[config.mk]
export PLATFORM = asap7
export DESIGN_NAME = sel_scan_ctrl
export DESIGN_NICKNAME = d
export VERILOG_FILES = /design/src/rtl/sel_scan_pkg.sv /design/src/rtl/sel_dwell_timer.sv /design/src/rtl/sel_scan_ctrl.sv
export SDC_FILE = /design/constraint.sdc
export NUM_CORES = 1
export LEC_CHECK = 0
export BUFFER_PORTS_ARGS = -buffer_cell BUFx2_ASAP7_75t_R
export CAP_MARGIN = 20
export CORE_MARGIN = 2.5
export CORE_UTILIZATION = 28
export CORNER = TC
export DETAILED_ROUTE_END_ITERATION = 10
export PLACE_DENSITY = 0.54
export SYNTH_ARGS = -nofsm -noshare
export SYNTH_HDL_FRONTEND = slang
export SYNTH_HIERARCHICAL = 1
export SYNTH_MINIMUM_KEEP_SIZE = 0
export SYNTH_SLANG_ARGS = --single-unit
[constraint.sdc]
# times in ps, capacitances in fF
create_clock -name CLK -period 720 [get_ports CLK]
set_input_delay 180 -clock CLK [delete_from_list [all_inputs] [get_ports CLK]]
set_output_delay 180 -clock CLK [all_outputs]
set_load 1 [all_outputs]
[src/rtl/sel_scan_pkg.sv]
// Shared types and helpers for the SEL_4_1 channel-scan controller.
// The channel-pick functions are used by both the start and advance paths.
package sel_scan_pkg;

  localparam int NUM_CH = 4;
  localparam int SEL_W  = 2;

  typedef enum logic [1:0] {
    ST_IDLE   = 2'd0,
    ST_SETTLE = 2'd1,
    ST_SAMPLE = 2'd2,
    ST_DONE   = 2'd3
  } state_t;

  typedef struct packed {
    logic             found;
    logic [SEL_W-1:0] ch;
  } ch_pick_t;

  // Lowest enabled channel strictly above cur.
  function automatic ch_pick_t next_ch(input logic [NUM_CH-1:0] mask,
                                       input logic [SEL_W-1:0]  cur);
    ch_pick_t r;
    r = '0;
    for (int i = NUM_CH - 1; i >= 0; i--) begin
      if (i > int'(cur) && mask[i]) begin
        r.found = 1'b1;
        r.ch    = SEL_W'(i);
      end
    end
    return r;
  endfunction

  // Lowest enabled channel overall (channel 0 included).
  function automatic ch_pick_t first_ch(input logic [NUM_CH-1:0] mask);
    ch_pick_t r;
    r = next_ch(mask, '0);
    if (mask[0]) begin
      r.found = 1'b1;
      r.ch    = '0;
    end
    return r;
  endfunction

endpackage

[src/rtl/sel_dwell_timer.sv]
// Settle-time counter: load a value, count down to zero, flag zero.
// Holds at zero so a stray decrement cannot wrap.
module sel_dwell_timer #(
  parameter int CNT_W = 8
) (
  input  logic             clk,
  input  logic             rst,
  input  logic             load,
  input  logic             dec,
  input  logic [CNT_W-1:0] load_val,
  output logic             zero
);

  logic [CNT_W-1:0] cnt;

  always_ff @(posedge clk or posedge rst) begin
    if (rst)                    cnt <= '0;
    else if (load)              cnt <= load_val;
    else if (dec && cnt != '0)  cnt <= cnt - CNT_W'(1);
  end

  assign zero = (cnt == '0);

endmodule

[src/rtl/sel_scan_ctrl.sv]
// Sweeps the 4:1 selector through the enabled channels, settling DWELL cycles
// on each before sampling, and publishes each completed sweep with a VALID strobe.
module sel_scan_ctrl
  import sel_scan_pkg::*;
#(
  parameter int DWELL = 4,
  parameter int CNT_W = 8
) (
  input  logic              CLK,
  input  logic              RST,
  input  logic              START,
  input  logic              STOP,
  input  logic              CONT,
  input  logic [NUM_CH-1:0] CH_MASK,
  input  logic              MUX_IN,
  output logic [SEL_W-1:0]  SEL,
  output logic [NUM_CH-1:0] DATA,
  output logic              VALID,
  output logic              BUSY
);

  localparam logic [CNT_W-1:0] DWELL_LD = CNT_W'(DWELL - 1);

  state_t            state, state_n;
  logic [NUM_CH-1:0] mask_q, shadow, shadow_upd;
  logic [SEL_W-1:0]  sel_q;
  logic              tmr_load, tmr_dec, tmr_zero;
  logic              start_ok, relaunch, abort;
  ch_pick_t          nxt, first;

  assign nxt      = next_ch(mask_q, sel_q);
  assign first    = first_ch(CH_MASK);
  assign start_ok = START && !STOP && (CH_MASK != '0);
  assign relaunch = CONT && (CH_MASK != '0);
  assign abort    = STOP && (state != ST_IDLE);

  always_comb begin
    shadow_upd        = shadow;
    shadow_upd[sel_q] = MUX_IN;
  end

  // State register
  always_ff @(posedge CLK or posedge RST) begin
    if (RST) state <= ST_IDLE;
    else     state <= state_n;
  end

  // Next state; STOP outranks every other exit, including DONE entry
  always_comb begin
    state_n = state;
    if (abort) begin
      state_n = ST_IDLE;
    end else begin
      case (state)
        ST_IDLE:   if (start_ok) state_n = ST_SETTLE;
        ST_SETTLE: if (tmr_zero) state_n = ST_SAMPLE;
        ST_SAMPLE: state_n = nxt.found ? ST_SETTLE : ST_DONE;
        ST_DONE:   state_n = relaunch ? ST_SETTLE : ST_IDLE;
        default:   state_n = ST_IDLE;
      endcase
    end
  end

  // Outputs and timer controls
  always_comb begin
    BUSY     = (state != ST_IDLE);
    VALID    = (state == ST_DONE);
    tmr_dec  = (state == ST_SETTLE);
    tmr_load = (state_n == ST_SETTLE) && (state != ST_SETTLE);
  end

  sel_dwell_timer #(.CNT_W(CNT_W)) u_timer (
    .clk      (CLK),
    .rst      (RST),
    .load     (tmr_load),
    .dec      (tmr_dec),
    .load_val (DWELL_LD),
    .zero     (tmr_zero)
  );

  // Datapath: channel select, sweep mask, partial sample word, published word
  always_ff @(posedge CLK or posedge RST) begin
    if (RST) begin
      sel_q  <= '0;
      mask_q <= '0;
      shadow <= '0;
      DATA   <= '0;
    end else if (abort) begin
      sel_q <= '0;
    end else begin
      case (state)
        ST_IDLE: if (start_ok) begin
          mask_q <= CH_MASK;
          shadow <= '0;
          sel_q  <= first.ch;
        end
        ST_SAMPLE: begin
          shadow <= shadow_upd;
          if (nxt.found) sel_q <= nxt.ch;
          else           DATA  <= shadow_upd;
        end
        ST_DONE: if (relaunch) begin
          mask_q <= CH_MASK;
          shadow <= '0;
          sel_q  <= first.ch;
        end
        default: ;
      endcase
    end
  end

  assign SEL = sel_q;

endmodule
---- After elaboration in Yosys (flattened, before gate mapping) ----
Cells that the tools add are included.
storage, ports and cells
  flip-flop bits (word level) ............. 24
  input bits .............................. 10
  output and inout port bits .............. 8
  logic and storage cells ................. 77
operators by class
  $add $sub $neg .......................... 1
  magnitude comparators ................... 5
  equality and inequality tests ........... 10
  muxes and demuxes ....................... 29
  bitwise operators ....................... 2
  reduce and logical (&&, ||, !) cells .... 24
operators with widths
  kind                                                        number
  two-way mux 2 bit                                           12
  two-way mux 4 bit                                           4
  two-way mux 8 bit                                           2
  case mux 4 bit (3 select lines)                             1
  AND reduction 4 bit                                         3
  logical AND 1 bit                                           10
  two-way mux 3 bit                                           3
  logical NOT 8 bit                                           1
  case mux 2 bit (4 select lines)                             1
  case mux 4 bit (2 select lines)                             1
  nonzero test 4 bit                                          2
  nonzero test 8 bit                                          1
  subtractor 8 x 1 -> 8 bit, second input constant            1
  inequality test 3 bit, second input constant                2
  case mux 2 bit (3 select lines)                             1
  nonzero test 2 bit                                          3
  bitwise mux 4 bit                                           1
  equality test 2 x 1 -> 1 bit, second input constant         2
  equality test 2 bit, second input constant                  2
  > comparator 2 bit, first input constant                    2
  inequality test 2 x 1 -> 1 bit, second input constant       2
  less-than comparator 2 x 3 -> 1 bit, second input constant  1
  inequality test 3 x 1 -> 1 bit, second input constant       1
  AND reduction 3 bit                                         1
  other kinds (9)                                             11

---- Longest topological paths before layout ----
Gate-level depths: netlist (run 1).
  word-level depth ........................ 11
  mapped depth ............................ 14
  depth with buffers taken out ............ 10

---- By module ----
The synthesis (run 1) kept the hierarchy.
modules (own cells, without submodules)
  module           times used  cells each  area each (um^2)  sequential area each (um^2)
  sel_scan_ctrl    1           112         14.551            5.686
  sel_dwell_timer  1           61          8.311             3.033

---- Worst setup path after synthesis (run 1) ----
Ideal clock, no wire load.
  path type ............................... input to register
  start ................................... in CH_MASK[0]
  end ..................................... reg u_timer.cnt[5]
  library setup time ...................... 18.8 ps
  arrival ................................. 470.9 ps
  data required time ...................... 701.2 ps
  path slack .............................. 230.3 ps
  stages on the path ...................... 11
  buffers on the path ..................... 2
  cells stage by stage .................... OR4x1 AND4x2 OA21x2 AO21x2 OA211x2 BUFx2 INVx1 BUFx2 NOR2x1 OAI22x1 OA21x2
on the way
  word-level cells in the longest chain between the ends .. 8
  elaborated cells on any way between the ends .. 11
  those cells by class .................... eq/ne (1); mux (5); reduce/logical (5)
RTL lines
  item                                                            RTL line                                  text
  start: declaration                                              sel_scan_ctrl.sv:14                       input logic [NUM_CH-1:0] CH_MASK,
  nonzero test 4 bit *                                            sel_scan_ctrl.sv:33, sel_scan_ctrl.sv:34
  logical AND 1 bit (on tied branches)                            sel_scan_ctrl.sv:34, sel_scan_ctrl.sv:33
  two-way mux 1 bit / two-way mux 2 bit (equally long branches)   sel_scan_ctrl.sv:58, sel_scan_ctrl.sv:55
  case mux 2 bit (4 select lines) *                               sel_scan_ctrl.sv:54                       case (state)
  two-way mux 2 bit *                                             sel_scan_ctrl.sv:51                       if (abort) begin
  via state_n[0]                                                  sel_scan_ctrl.sv:24                       state_t state, state_n;
  equality test 2 x 1 -> 1 bit *                                  sel_scan_ctrl.sv:69                       tmr_load = (state_n == ST_SETTLE) && (state != ST_SETTLE);
  logical AND 1 bit *                                             sel_scan_ctrl.sv:69
  via tmr_load                                                    sel_scan_ctrl.sv:27                       logic tmr_load, tmr_dec, tmr_zero;
  two-way mux 8 bit / nonzero test 2 bit (equally long branches)  -
  end signal: assignment                                          sel_dwell_timer.sv:18                     else if (load) cnt <= load_val;
  end signal: assignment                                          sel_dwell_timer.sv:19                     else if (dec && cnt != '0) cnt <= cnt - CNT_W'(1);
  end: declaration                                                sel_dwell_timer.sv:14                     logic [CNT_W-1:0] cnt;
The timed path passes the listed nets; every way through them passes the cells marked *.
A chain may end at the register's enable or synchronous reset.

---- Final worst setup path (run 1) ----
  start ................................... in CH_MASK[3]
  end ..................................... reg u_timer.cnt[5]
The elaborated chain is that of the path after synthesis.

==> results.toml, run 1 <==
[outcome]
outcome = "finished, final reports clean"

[min_path]
hold_class = "register to register"
hold_depth = 2

[sta]
tightest_slew_ps = 134.5
max-slew-margin-rel = 0.5797
finalCriticalPeriod_ps = 466.7
post-route-period-util = 0.6482
skew_ps = 4.842
grt_setup_unrepaired = "false"
setup_viol = 0
fin_hold_ws_ps = 67.68
slew_violations = 0
max_freq_mhz = 2143
hold_viol = 0
layout_setup_ws_ps = 253.3
setup-tns-final_ps = 0

[drt]
drc = 0
wl_per_cell_um = 1.629
m4_length_um = 28
postRouteAntennaNets = 0
initialDrtViolationCount = 20
dr_wl_m3_um = 195
dr_total_vias = 1602
wl_m2_um = 215
avgViaCountPerCell = 5.763
drt_pre_antenna_iters = 3
wirelength_um = 453

[worst_setup_path]
crit_slowest_cell = "OA211x2"
cp_common_cell = "OA21x2"
r2r-end = "u_timer/cnt[5]"
arrival_ps = 501
cp-end-kind = "register"
worstPathMaxFanout = 11
critPathLaunchType = "input port"
cp_data_required_time_ps = 755
critPathLaunch = "CH_MASK[3]"
crit_chain = "BUFx2 > OR4x1 > AND4x2 > OA21x2 > AO21x2 > OA211x2 > INVx1 > NOR2x1 > OAI22x1 > OA21x2"
r2r_slack_ps = 295
r2r-start = "u_timer/cnt[0]"
worst_r2r_path_depth = 10
cp-endpoint = "u_timer/cnt[5]"
cpPeakStageDelay_ps = 51
critPathKind = "input port to register"

[finish]
area_growth_pct = 17.03
fillers = 409
nNetsFinal = 225
drive_gt1_frac = 0.3037
diodes = 0

[synthesis]
yosys.area.top_type = "DFFASRHQNx1"
yosys_warnings = 33
synth_top_flop_cell = "DFFASRHQNx1"
synth_compound_area_frac = 0.2551
synth_cells = 173
synth_top_area_frac = 0.3814
synth_comb_area_leader = "compound AO/OA/AOI/OAI gates"
synthAdderAreaFrac = 0
synth_seq_cells = 23
synthTopCellsByArea = "DFFASRHQNx1 (38%), NAND2x1 (5.7%), OA21x2 (5.4%)"
synth_cell_types = 35
seq_area_frac_synth = 0.3814
async_reset_ff_frac = 1.000
synth_area_um2 = 22.86
synth_area_per_cell_um2 = 0.1321
synthXorXnorAreaFrac = 0.02934
synth-simple-area-share = 0.2474

[power]
p_leak_nw = 16.94
clockPowerShare = 0.145
switchingPower_mw = 0.04745
p_int_mw = 0.07440
swShare = 0.3894
comb_power_share = 0.401
ir_drop_uv = 790.6
p_seq_frac = 0.455
power.density_nw_per_um2 = 4555
power.total_mw = 0.1219

[grt]
grt_pass1_vias = 1407
grt_max_degree = 16
grt_use_total = 0.02887
overflow = 0
grt_pass1_wl_um = 731

[place]
place_hpwl_um = 344.9
post-place-ws_ps = 199.3
port_buffers = 17
place_congestion = 0.5023

[floorplanning]
core-area_um2 = 77.45
die_h_um = 14.04
die_area_um2 = 197.0
num_rows = 32
die_x_um = 14.04
ios = 18
start_util = 0.2952

[cts]
cts.sinks = 23
postCtsResizedCells = 0
cts-root-buf = "BUFx2"
cts.clk_slew.worst_paths_ps = 42
h-tree-depth = 1
cts_hold_buffers = 0
ctsLongestPathBuffers = 2
clk_latency_ps = 50
numCtsBuffers = 3
cts_setup_buffers = 0
cts_tree = "built"

[run]
maxCapViolCount = 0
per-stage QoR:
| stage | utilization | instance area [um^2] | instances |
|---|---|---|---|
| 2_1_floorplan | - | 24.09 | 201 |
| 3_3_place_gp | 0.3417 | 26.46 | 274 |
| 3_5_place_dp | 0.3417 | 26.46 | 274 |
| 4_1_cts | 0.3454 | 26.75 | 278 |
| 5_1_grt | 0.3454 | 26.75 | 278 |
| 6_report | 0.3454 | 26.75 | 278 |
metal layers:
layer | track usage | vias to the layer above | share of wire
M1 | - | 634 | -
M2 | 0.07482 | 904 | 0.47
M3 | 0.04686 | 55 | 0.43
M4 | 0.008866 | 9 | 0.062
M5 | 0.01108 | 0 | 0.029
M6 | 0 | 0 | 0
M7 | 0 | - | 0
power by group through the flow:
| stage | Sequential, mW | Clock (mW) | Combinational [mW] |
|---|---|---|---|
| after floorplan | 0.0531 | 0 | 0.0494 |
| after global placement | 0.0566 | 0 | 0.0492 |
| after detailed placement | 0.0568 | 0 | 0.0490 |
| after CTS | 0.0554 | 0.0184 | 0.0492 |
| after global routing | 0.0565 | 0.0193 | 0.0521 |
| final | 0.0554 | 0.0177 | 0.0488 |
worst min path at each step:
stage	start	to	slack (ps)
2_1_floorplan	DATA[0]	DATA[0]	69
3_3_place_gp	DATA[3]	DATA[3]	71
3_5_place_dp	DATA[3]	DATA[3]	70
4_1_cts	DATA[3]	DATA[3]	68
5_1_grt	DATA[3]	DATA[3]	71
6_report	DATA[3]	DATA[3]	68
sequential cells by signal, summed over array words and instances, names as in the netlist:
register and count:
DATA 4, mask_q 3, shadow 4, u_timer/cnt 8, SEL 2, state 2
placed cells by master (no fill, tap or decap), types with 2 or more instances in the layout:
| cell | n |
|---|---|
| DFFASRHQNx1 | 23 |
| AND4x1 | 3 |
| AO211x2 | 2 |
| AO21x2 | 3 |
| BUFx2 | 21 |
| OR4x1 | 3 |
| OAI21x1 | 3 |
| AO221x1 | 4 |
| TIEHIx1 | 25 |
| AOI211x1 | 2 |
| INVx1 | 23 |
| NAND3x1 | 2 |
| TIELOx1 | 6 |
| INVx2 | 2 |
| AND4x2 | 4 |
| AND2x2 | 12 |
| OA22x2 | 2 |
| AOI21x1 | 5 |
| NAND2x1 | 15 |
| OR2x2 | 2 |
| NOR2x1 | 6 |
| OA211x2 | 2 |
| AND3x1 | 9 |
| OA21x2 | 12 |
| AO21x1 | 12 |
| OR3x1 | 3 |
Yosys cell counts, types with 3 or more instances:
cell,n
DFFASRHQNx1,23
INVx1,23
NAND2x1,15
AND2x2,12
AO21x1,12
OA21x2,12
AND3x1,9
BUFx2,6
NOR2x1,6
AOI21x1,5
AND4x2,4
AO221x1,4
AND4x1,3
AO21x2,3
OAI21x1,3
OR3x1,3
OR4x1,3
area by class of cell:
cell class	instances	area (um^2)	share of cell area
sequential	23	8.719	0.3259
tie	31	1.356	0.05068
multi-input combinational	114	12.16	0.4545
clock buffer	4	0.2916	0.01090
timing repair buffer	17	1.239	0.04632
inverter	25	1.123	0.04196
tap	64	1.866	0.06975
critical path: cells and delay by family:
family | cells | cell delay (ps)
AOI/OAI and AO/OA | 5 | 146
and+or+nand+nor | 3 | 102
buffers and inverters | 2 | 71
logic make-up (layout without fill, tap and decap cells):
kind of cell              count (synthesis)  after routing
and+or+nand+nor                          60             60
DFF                                      23             23
buffers and inverters                    33             46
AOI/OAI and AO/OA                        50             50
other                                     3             31
xor gates and xnor gates                  4              4
Power figures use the tool's default switching activity.
==> run 2, diff against run 1 <==
clock period = 480 ps   (was 720 ps; I/O delays follow)
==> run 2 against run 1 <==
Against the previous run:
- global-route usage is essentially flat
- sequential cell count unchanged
- power up 51%
- final cell count grew 0.72%
- register-to-register slack lost 220 ps
- core utilization is 0.23 points higher
- critical path depth did not move
- setup slack got worse by 180 ps
- wire length increased by 0.22%
- design area increased by 0.65%
- clock-buffer cell count stayed put
- critical endpoint unchanged
- largest power group unchanged
==> results.toml, run 2 (synthesis results as in run 1) <==
[drt]
drt_pre_antenna_iters = 2
postRouteAntennaNets = 0
initialDrtViolationCount = 59
wirelength_um = 454
wl_per_cell_um = 1.621
drc = 0
dr_total_vias = 1608
avgViaCountPerCell = 5.743

[cts]
numCtsBuffers = 3
cts.sinks = 23
cts_hold_buffers = 0
cts_tree = "built"
clk_latency_ps = 51
cts_setup_buffers = 0
ctsLongestPathBuffers = 2
cts-root-buf = "BUFx2"
postCtsResizedCells = 0
h-tree-depth = 1
cts.clk_slew.worst_paths_ps = 41

[worst_setup_path]
cpPeakStageDelay_ps = 90
crit_buf_inv = 2
critical-path-top-delay-family = "compound AO/OA/AOI/OAI gates"
crit_chain = "AND4x2 > AND2x2 > INVx1 > AO21x1 > AO21x2 > OA211x2 > INVx1 > NOR2x1 > OAI22x1 > OA21x2"
cp-end-kind = "register"
cp_data_required_time_ps = 519
worstPathMaxFanout = 12
arrival_ps = 447
critPathKind = "register to register"
crit_slowest_cell = "DFFASRHQNx1"
r2r_slack_ps = 72
critPathLaunchType = "register"
cp_common_cell = "INVx1"

[grt]
top_usage_layer = "M2"
grt_max_degree = 16
grt_pass1_wl_um = 737
overflow = 0
grtUsagem2 = 0.07240
gr-usage-m4 = 0.009269
grt_use_total = 0.02890
grtUsagem3 = 0.04838
grt_pass1_vias = 1475

[floorplanning]
num_rows = 32
core-area_um2 = 77.45
die_area_um2 = 197.0
die_h_um = 14.04
start_util = 0.2952
ios = 18
die_x_um = 14.04

[outcome]
outcome = "finished, final reports clean"

[place]
place_congestion = 0.5022
port_buffers = 17
place_hpwl_um = 346.9
place_area_um2 = 26.64

[run]
maxCapViolCount = 0

[finish]
fillers = 407
fin_area_um2 = 26.93
regMostFlops = "u_timer/cnt"
nNetsFinal = 227
largest_register_ffs = 8
final_common_cell = "TIEHIx1"
drive_gt1_frac = 0.3102
largest_registers = "u_timer/cnt x8, DATA x4, shadow x4"
diodes = 0
mostFrequentLayoutCells = "TIEHIx1 (25), DFFASRHQNx1 (23), INVx1 (23)"
area_growth_pct = 17.80

[power]
p_leak_nw = 17.20
ir_drop_uv = 1125
power.density_nw_per_um2 = 6842

[sta]
finalCriticalPeriod_ps = 407.6
setup_viol = 0
max_freq_mhz = 2454
grt_setup_unrepaired = "false"
slew_violations = 0
skew_ps = 4.997
max-slew-margin-rel = 0.5721
post-route-period-util = 0.8491
hold_viol = 0
setup-tns-final_ps = 0
tightest_slew_ps = 136.9

[min_path]
hold_class = "register to register"
-- run 2: changes by cell type in the layout (fill, tap and decap cells not counted), sizes merged --
cell / previous run / this run
BUF: 21 / 23
-- run 2: final timing paths --
| path | from | end | cells after the start |
|---|---|---|---|
| setup / recovery | u_timer/cnt[0] | u_timer/cnt[5] | 10 |
| hold / removal | DATA[0] | DATA[0] | 2 |
| setup reg to reg | u_timer/cnt[0] | u_timer/cnt[5] | 10 |
| hold reg to reg | DATA[0] | DATA[0] | 2 |
| max in group asynchronous | RST | DATA[3] | 2 |
| min in group asynchronous | RST | u_timer/cnt[4] | 2 |
-- run 2: worst min-delay path, cell delays in order, from the launching register on --
cell	delay, ps
DFFASRHQNx1	64
NAND2x1	11
OA21x2	16
-- run 2: where the power goes --
group	switching (mW)	internal (mW)	leakage, nW	total [mW]
clock	0.0183	0.00854	0.273	0.0269
combinational	0.0355	0.0399	13.0	0.0754
sequential	0.0181	0.0639	3.90	0.0820
-- run 2: final cells by class --
type | instances | area, um^2 | share of cell area
well taps | 64 | 1.866 | 0.06930
inverters | 25 | 1.123 | 0.04169
multi-input cells | 114 | 12.16 | 0.4515
flip-flops and latches | 23 | 8.719 | 0.3238
clock buffers | 4 | 0.2916 | 0.01083
repair buffers | 19 | 1.414 | 0.05252
tie cells | 31 | 1.356 | 0.05035
-- run 2: through the flow --
step	instances	worst slack, ps	hold WS [ps]	utilization	power [mW]
2_1_floorplan	201	50.29	68.96	-	0.1536
3_3_place_gp	276	42.24	71.23	0.3439	0.1595
3_5_place_dp	276	36.89	70.63	0.3439	0.1594
4_1_cts	280	73.38	67.76	0.3477	0.1854
5_1_grt	280	56.32	70.40	0.3477	0.1929
6_report	280	72.43	67.03	0.3477	0.1842
-- run 2: routing by layer --
layer  share of wire  wire length [um]  vias to the layer above
M1                 -                 -                      638
M2              0.48               216                      899
M3              0.41               188                       62
M4             0.077                35                        9
M5             0.031                14                        0
M6                 0                 0                        0
M7                 0                 0                        -
==> run 3, diff against run 2 <==
ABC_AREA = 1   (was unset)
clock period = 425 ps   (was 480 ps; I/O delays follow)
==> run 3 against run 2 <==
Against the previous run:
- global-route usage hardly changed
- sequential share of layout area decreased by 4.6 points
- maximum frequency up 1.4%
- register-to-register slack got worse by 49 ps
- non-clock buffer count decreased by 1
- sequential power increased by 21%
- critical endpoint is now u_timer/cnt[1]
- largest power group is now combinational cells
==> results.toml, run 3 <==
[drt]
drc = 0
avgViaCountPerCell = 5.215
m4_length_um = 44
dr_wl_m3_um = 205
routed.top_layer = "M5"
initialDrtViolationCount = 11
wl_per_cell_um = 1.423
dr_total_vias = 1726
wl_m2_um = 209
postRouteAntennaNets = 0
wirelength_um = 471
drt_pre_antenna_iters = 3

[synthesis]
synth_area_um2 = 26.99
async_reset_ff_frac = 1.000
yosys_warnings = 33
seq_area_frac_synth = 0.3231
synth_area_per_cell_um2 = 0.1249
yosys.area.top_type = "DFFASRHQNx1"
synthTopCellsByArea = "DFFASRHQNx1 (32%), OAI21x1 (11%), NAND2x1 (9.7%)"
synth_seq_cells = 23
synth_top_area_frac = 0.3231
synth_cell_types = 28
synth_cells = 216
synth_most_common_cell = "INVx1"
synth_top_flop_cell = "DFFASRHQNx1"
synth_commonest_cells = "INVx1 (31), NAND2x1 (30), OAI21x1 (25)"

[cts]
cts-root-buf = "BUFx2"
ctsLongestPathBuffers = 2
numCtsBuffers = 3
cts_tree = "built"
cts_setup_buffers = 0
clk_latency_ps = 52
cts.sinks = 23
h-tree-depth = 1
cts.clk_slew.worst_paths_ps = 45

[min_path]
hold_class = "input port to asynchronous set/reset pin"

[finish]
regMostFlops = "u_timer/cnt"
mostFrequentLayoutCells = "INVx1 (30), NAND2x1 (30), TIEHIx1 (25), OAI21x1 (25)"
drive_gt1_frac = 0.2222
fin_area_um2 = 31.36
multiInputGateArea_um2 = 15.92
fin_util = 0.3395
ff_latch_area_um2 = 8.719
final_cells = 331
largest_registers = "u_timer/cnt x8, DATA x4, shadow x4"
largest_register_ffs = 8
area_growth_pct = 16.21
diodes = 0
fillers = 463
nNetsFinal = 272

[grt]
grt_pass1_wl_um = 817
grt_use_total = 0.02860
grt_max_degree = 16
overflow = 0
grt_pass1_vias = 1710

[power]
p_leak_nw = 20.79
power.total_mw = 0.2714
power.density_nw_per_um2 = 8654
ir_drop_uv = 1600

[floorplanning]
ios = 18
die_area_um2 = 219.5
start_util = 0.2922
num_rows = 35
die_x_um = 14.82
core-area_um2 = 92.36
die_h_um = 14.82

[place]
post-place-ws_ps = 15.22
numPlacedInstances = 327
place_congestion = 0.5218
place_area_um2 = 31.04
place_hpwl_um = 391.4
port_buffers = 17

[sta]
grt_setup_unrepaired = "false"
fin_hold_ws_ps = 62.82
hold_viol = 0
max_freq_mhz = 2487
skew_ps = 5.053
finalCriticalPeriod_ps = 402.0
layout_setup_ws_ps = 22.98
max-slew-margin-rel = 0.5834
setup-tns-final_ps = 0
tightest_slew_ps = 133.3
slew_violations = 0
setup_viol = 0
post-route-period-util = 0.9459

[worst_setup_path]
arrival_ps = 441
cpPeakStageDelay_ps = 90
crit_chain = "NAND2x2 > NOR2x2 > NAND2x2 > INVx1 > NAND2x1 > AND3x1 > OAI21x1 > OAI21x1 > AND2x2 > AOI21x1 > AND2x2 > NOR2x2"
crit_buf_inv = 1
worstPathMaxFanout = 11
cp-end-kind = "register"
critPathKind = "register to register"
critPathLaunchType = "register"
critical-path-top-delay-family = "simple AND/OR/NAND/NOR gates"
cp_data_required_time_ps = 464
crit_slowest_cell = "DFFASRHQNx1"

[run]
maxCapViolCount = 0

[outcome]
outcome = "finished, final reports clean"
==> run 3: cell count changes after synthesis, moves of 8 or more <==
cell	before	now
NAND2x2	0	9
OAI21x1	3	25
OA21x2	12	1
NOR2x1	6	23
NAND2x1	15	30
INVx1	23	31
AOI21x1	5	16
AND3x1	9	1
==> run 3: worst register-to-register path: stages, from the launching register on <==
cell and delay, ps:
DFFASRHQNx1 90, NAND2x2 30, NOR2x2 22, NAND2x2 20, INVx1 14, NAND2x1 12
AND3x1 31, OAI21x1 14, OAI21x1 12, AND2x2 43, AOI21x1 49, AND2x2 44
NOR2x2 11
==> run 3: layout make-up <==
class                      count  share of cell area
clock inverter                 1            0.002789
clock buffer                   3            0.006973
timing repair buffer          18             0.04231
multi-input combinational    150              0.5077
tie                           31             0.04324
sequential                    23              0.2780
tap                           70             0.06509
inverter                      35             0.05393
==> run 3: cells by family after synthesis <==
logic type / after synthesis / share of synthesized area
AO/OA/AOI/OAI: 57 / 0.2377
XOR/XNOR: 1 / 0.005943
buffers and inverters: 40 / 0.08212
flip-flops: 23 / 0.3231
other: 3 / 0.004862
AND/OR/NAND/NOR: 92 / 0.3463
==> run 3: path summary, 6_finish.rpt <==
path | slack, ps | cells past startpoint | startpoint | end
max | 23 | 12 | u_timer/cnt[0] | u_timer/cnt[1]
min | 63 | 2 | RST | u_timer/cnt[7]
max reg2reg | 23 | 12 | u_timer/cnt[0] | u_timer/cnt[1]
min reg2reg | 64 | 3 | shadow[2] | shadow[2]
max in group asynchronous | 317 | 2 | RST | state[1]
min in group CLK | 64 | 3 | shadow[2] | shadow[2]
==> run 3: repair_timing <==
| item | CTS | global route |
|---|---|---|
| hold endpoints to repair | 0 | 0 |
| hold buffers | 0 | 0 |
| gates resized for setup | 0 | 1 |
| setup endpoints to repair | 0 | 1 |
==> run 3: routing by layer <==
| layer | track usage | up-vias |
|---|---|---|
| M1 | - | 736 |
| M2 | 0.06766 | 923 |
| M3 | 0.05058 | 60 |
| M4 | 0.01221 | 7 |
| M5 | 0.009835 | 0 |
| M6 | 0 | 0 |
| M7 | 0 | - |
==> run 3: where the power goes <==
part           total, mW  switching [mW]  internal (mW)
clock network     0.0305          0.0219        0.00854
logic              0.142          0.0868         0.0550
registers         0.0991          0.0255         0.0736
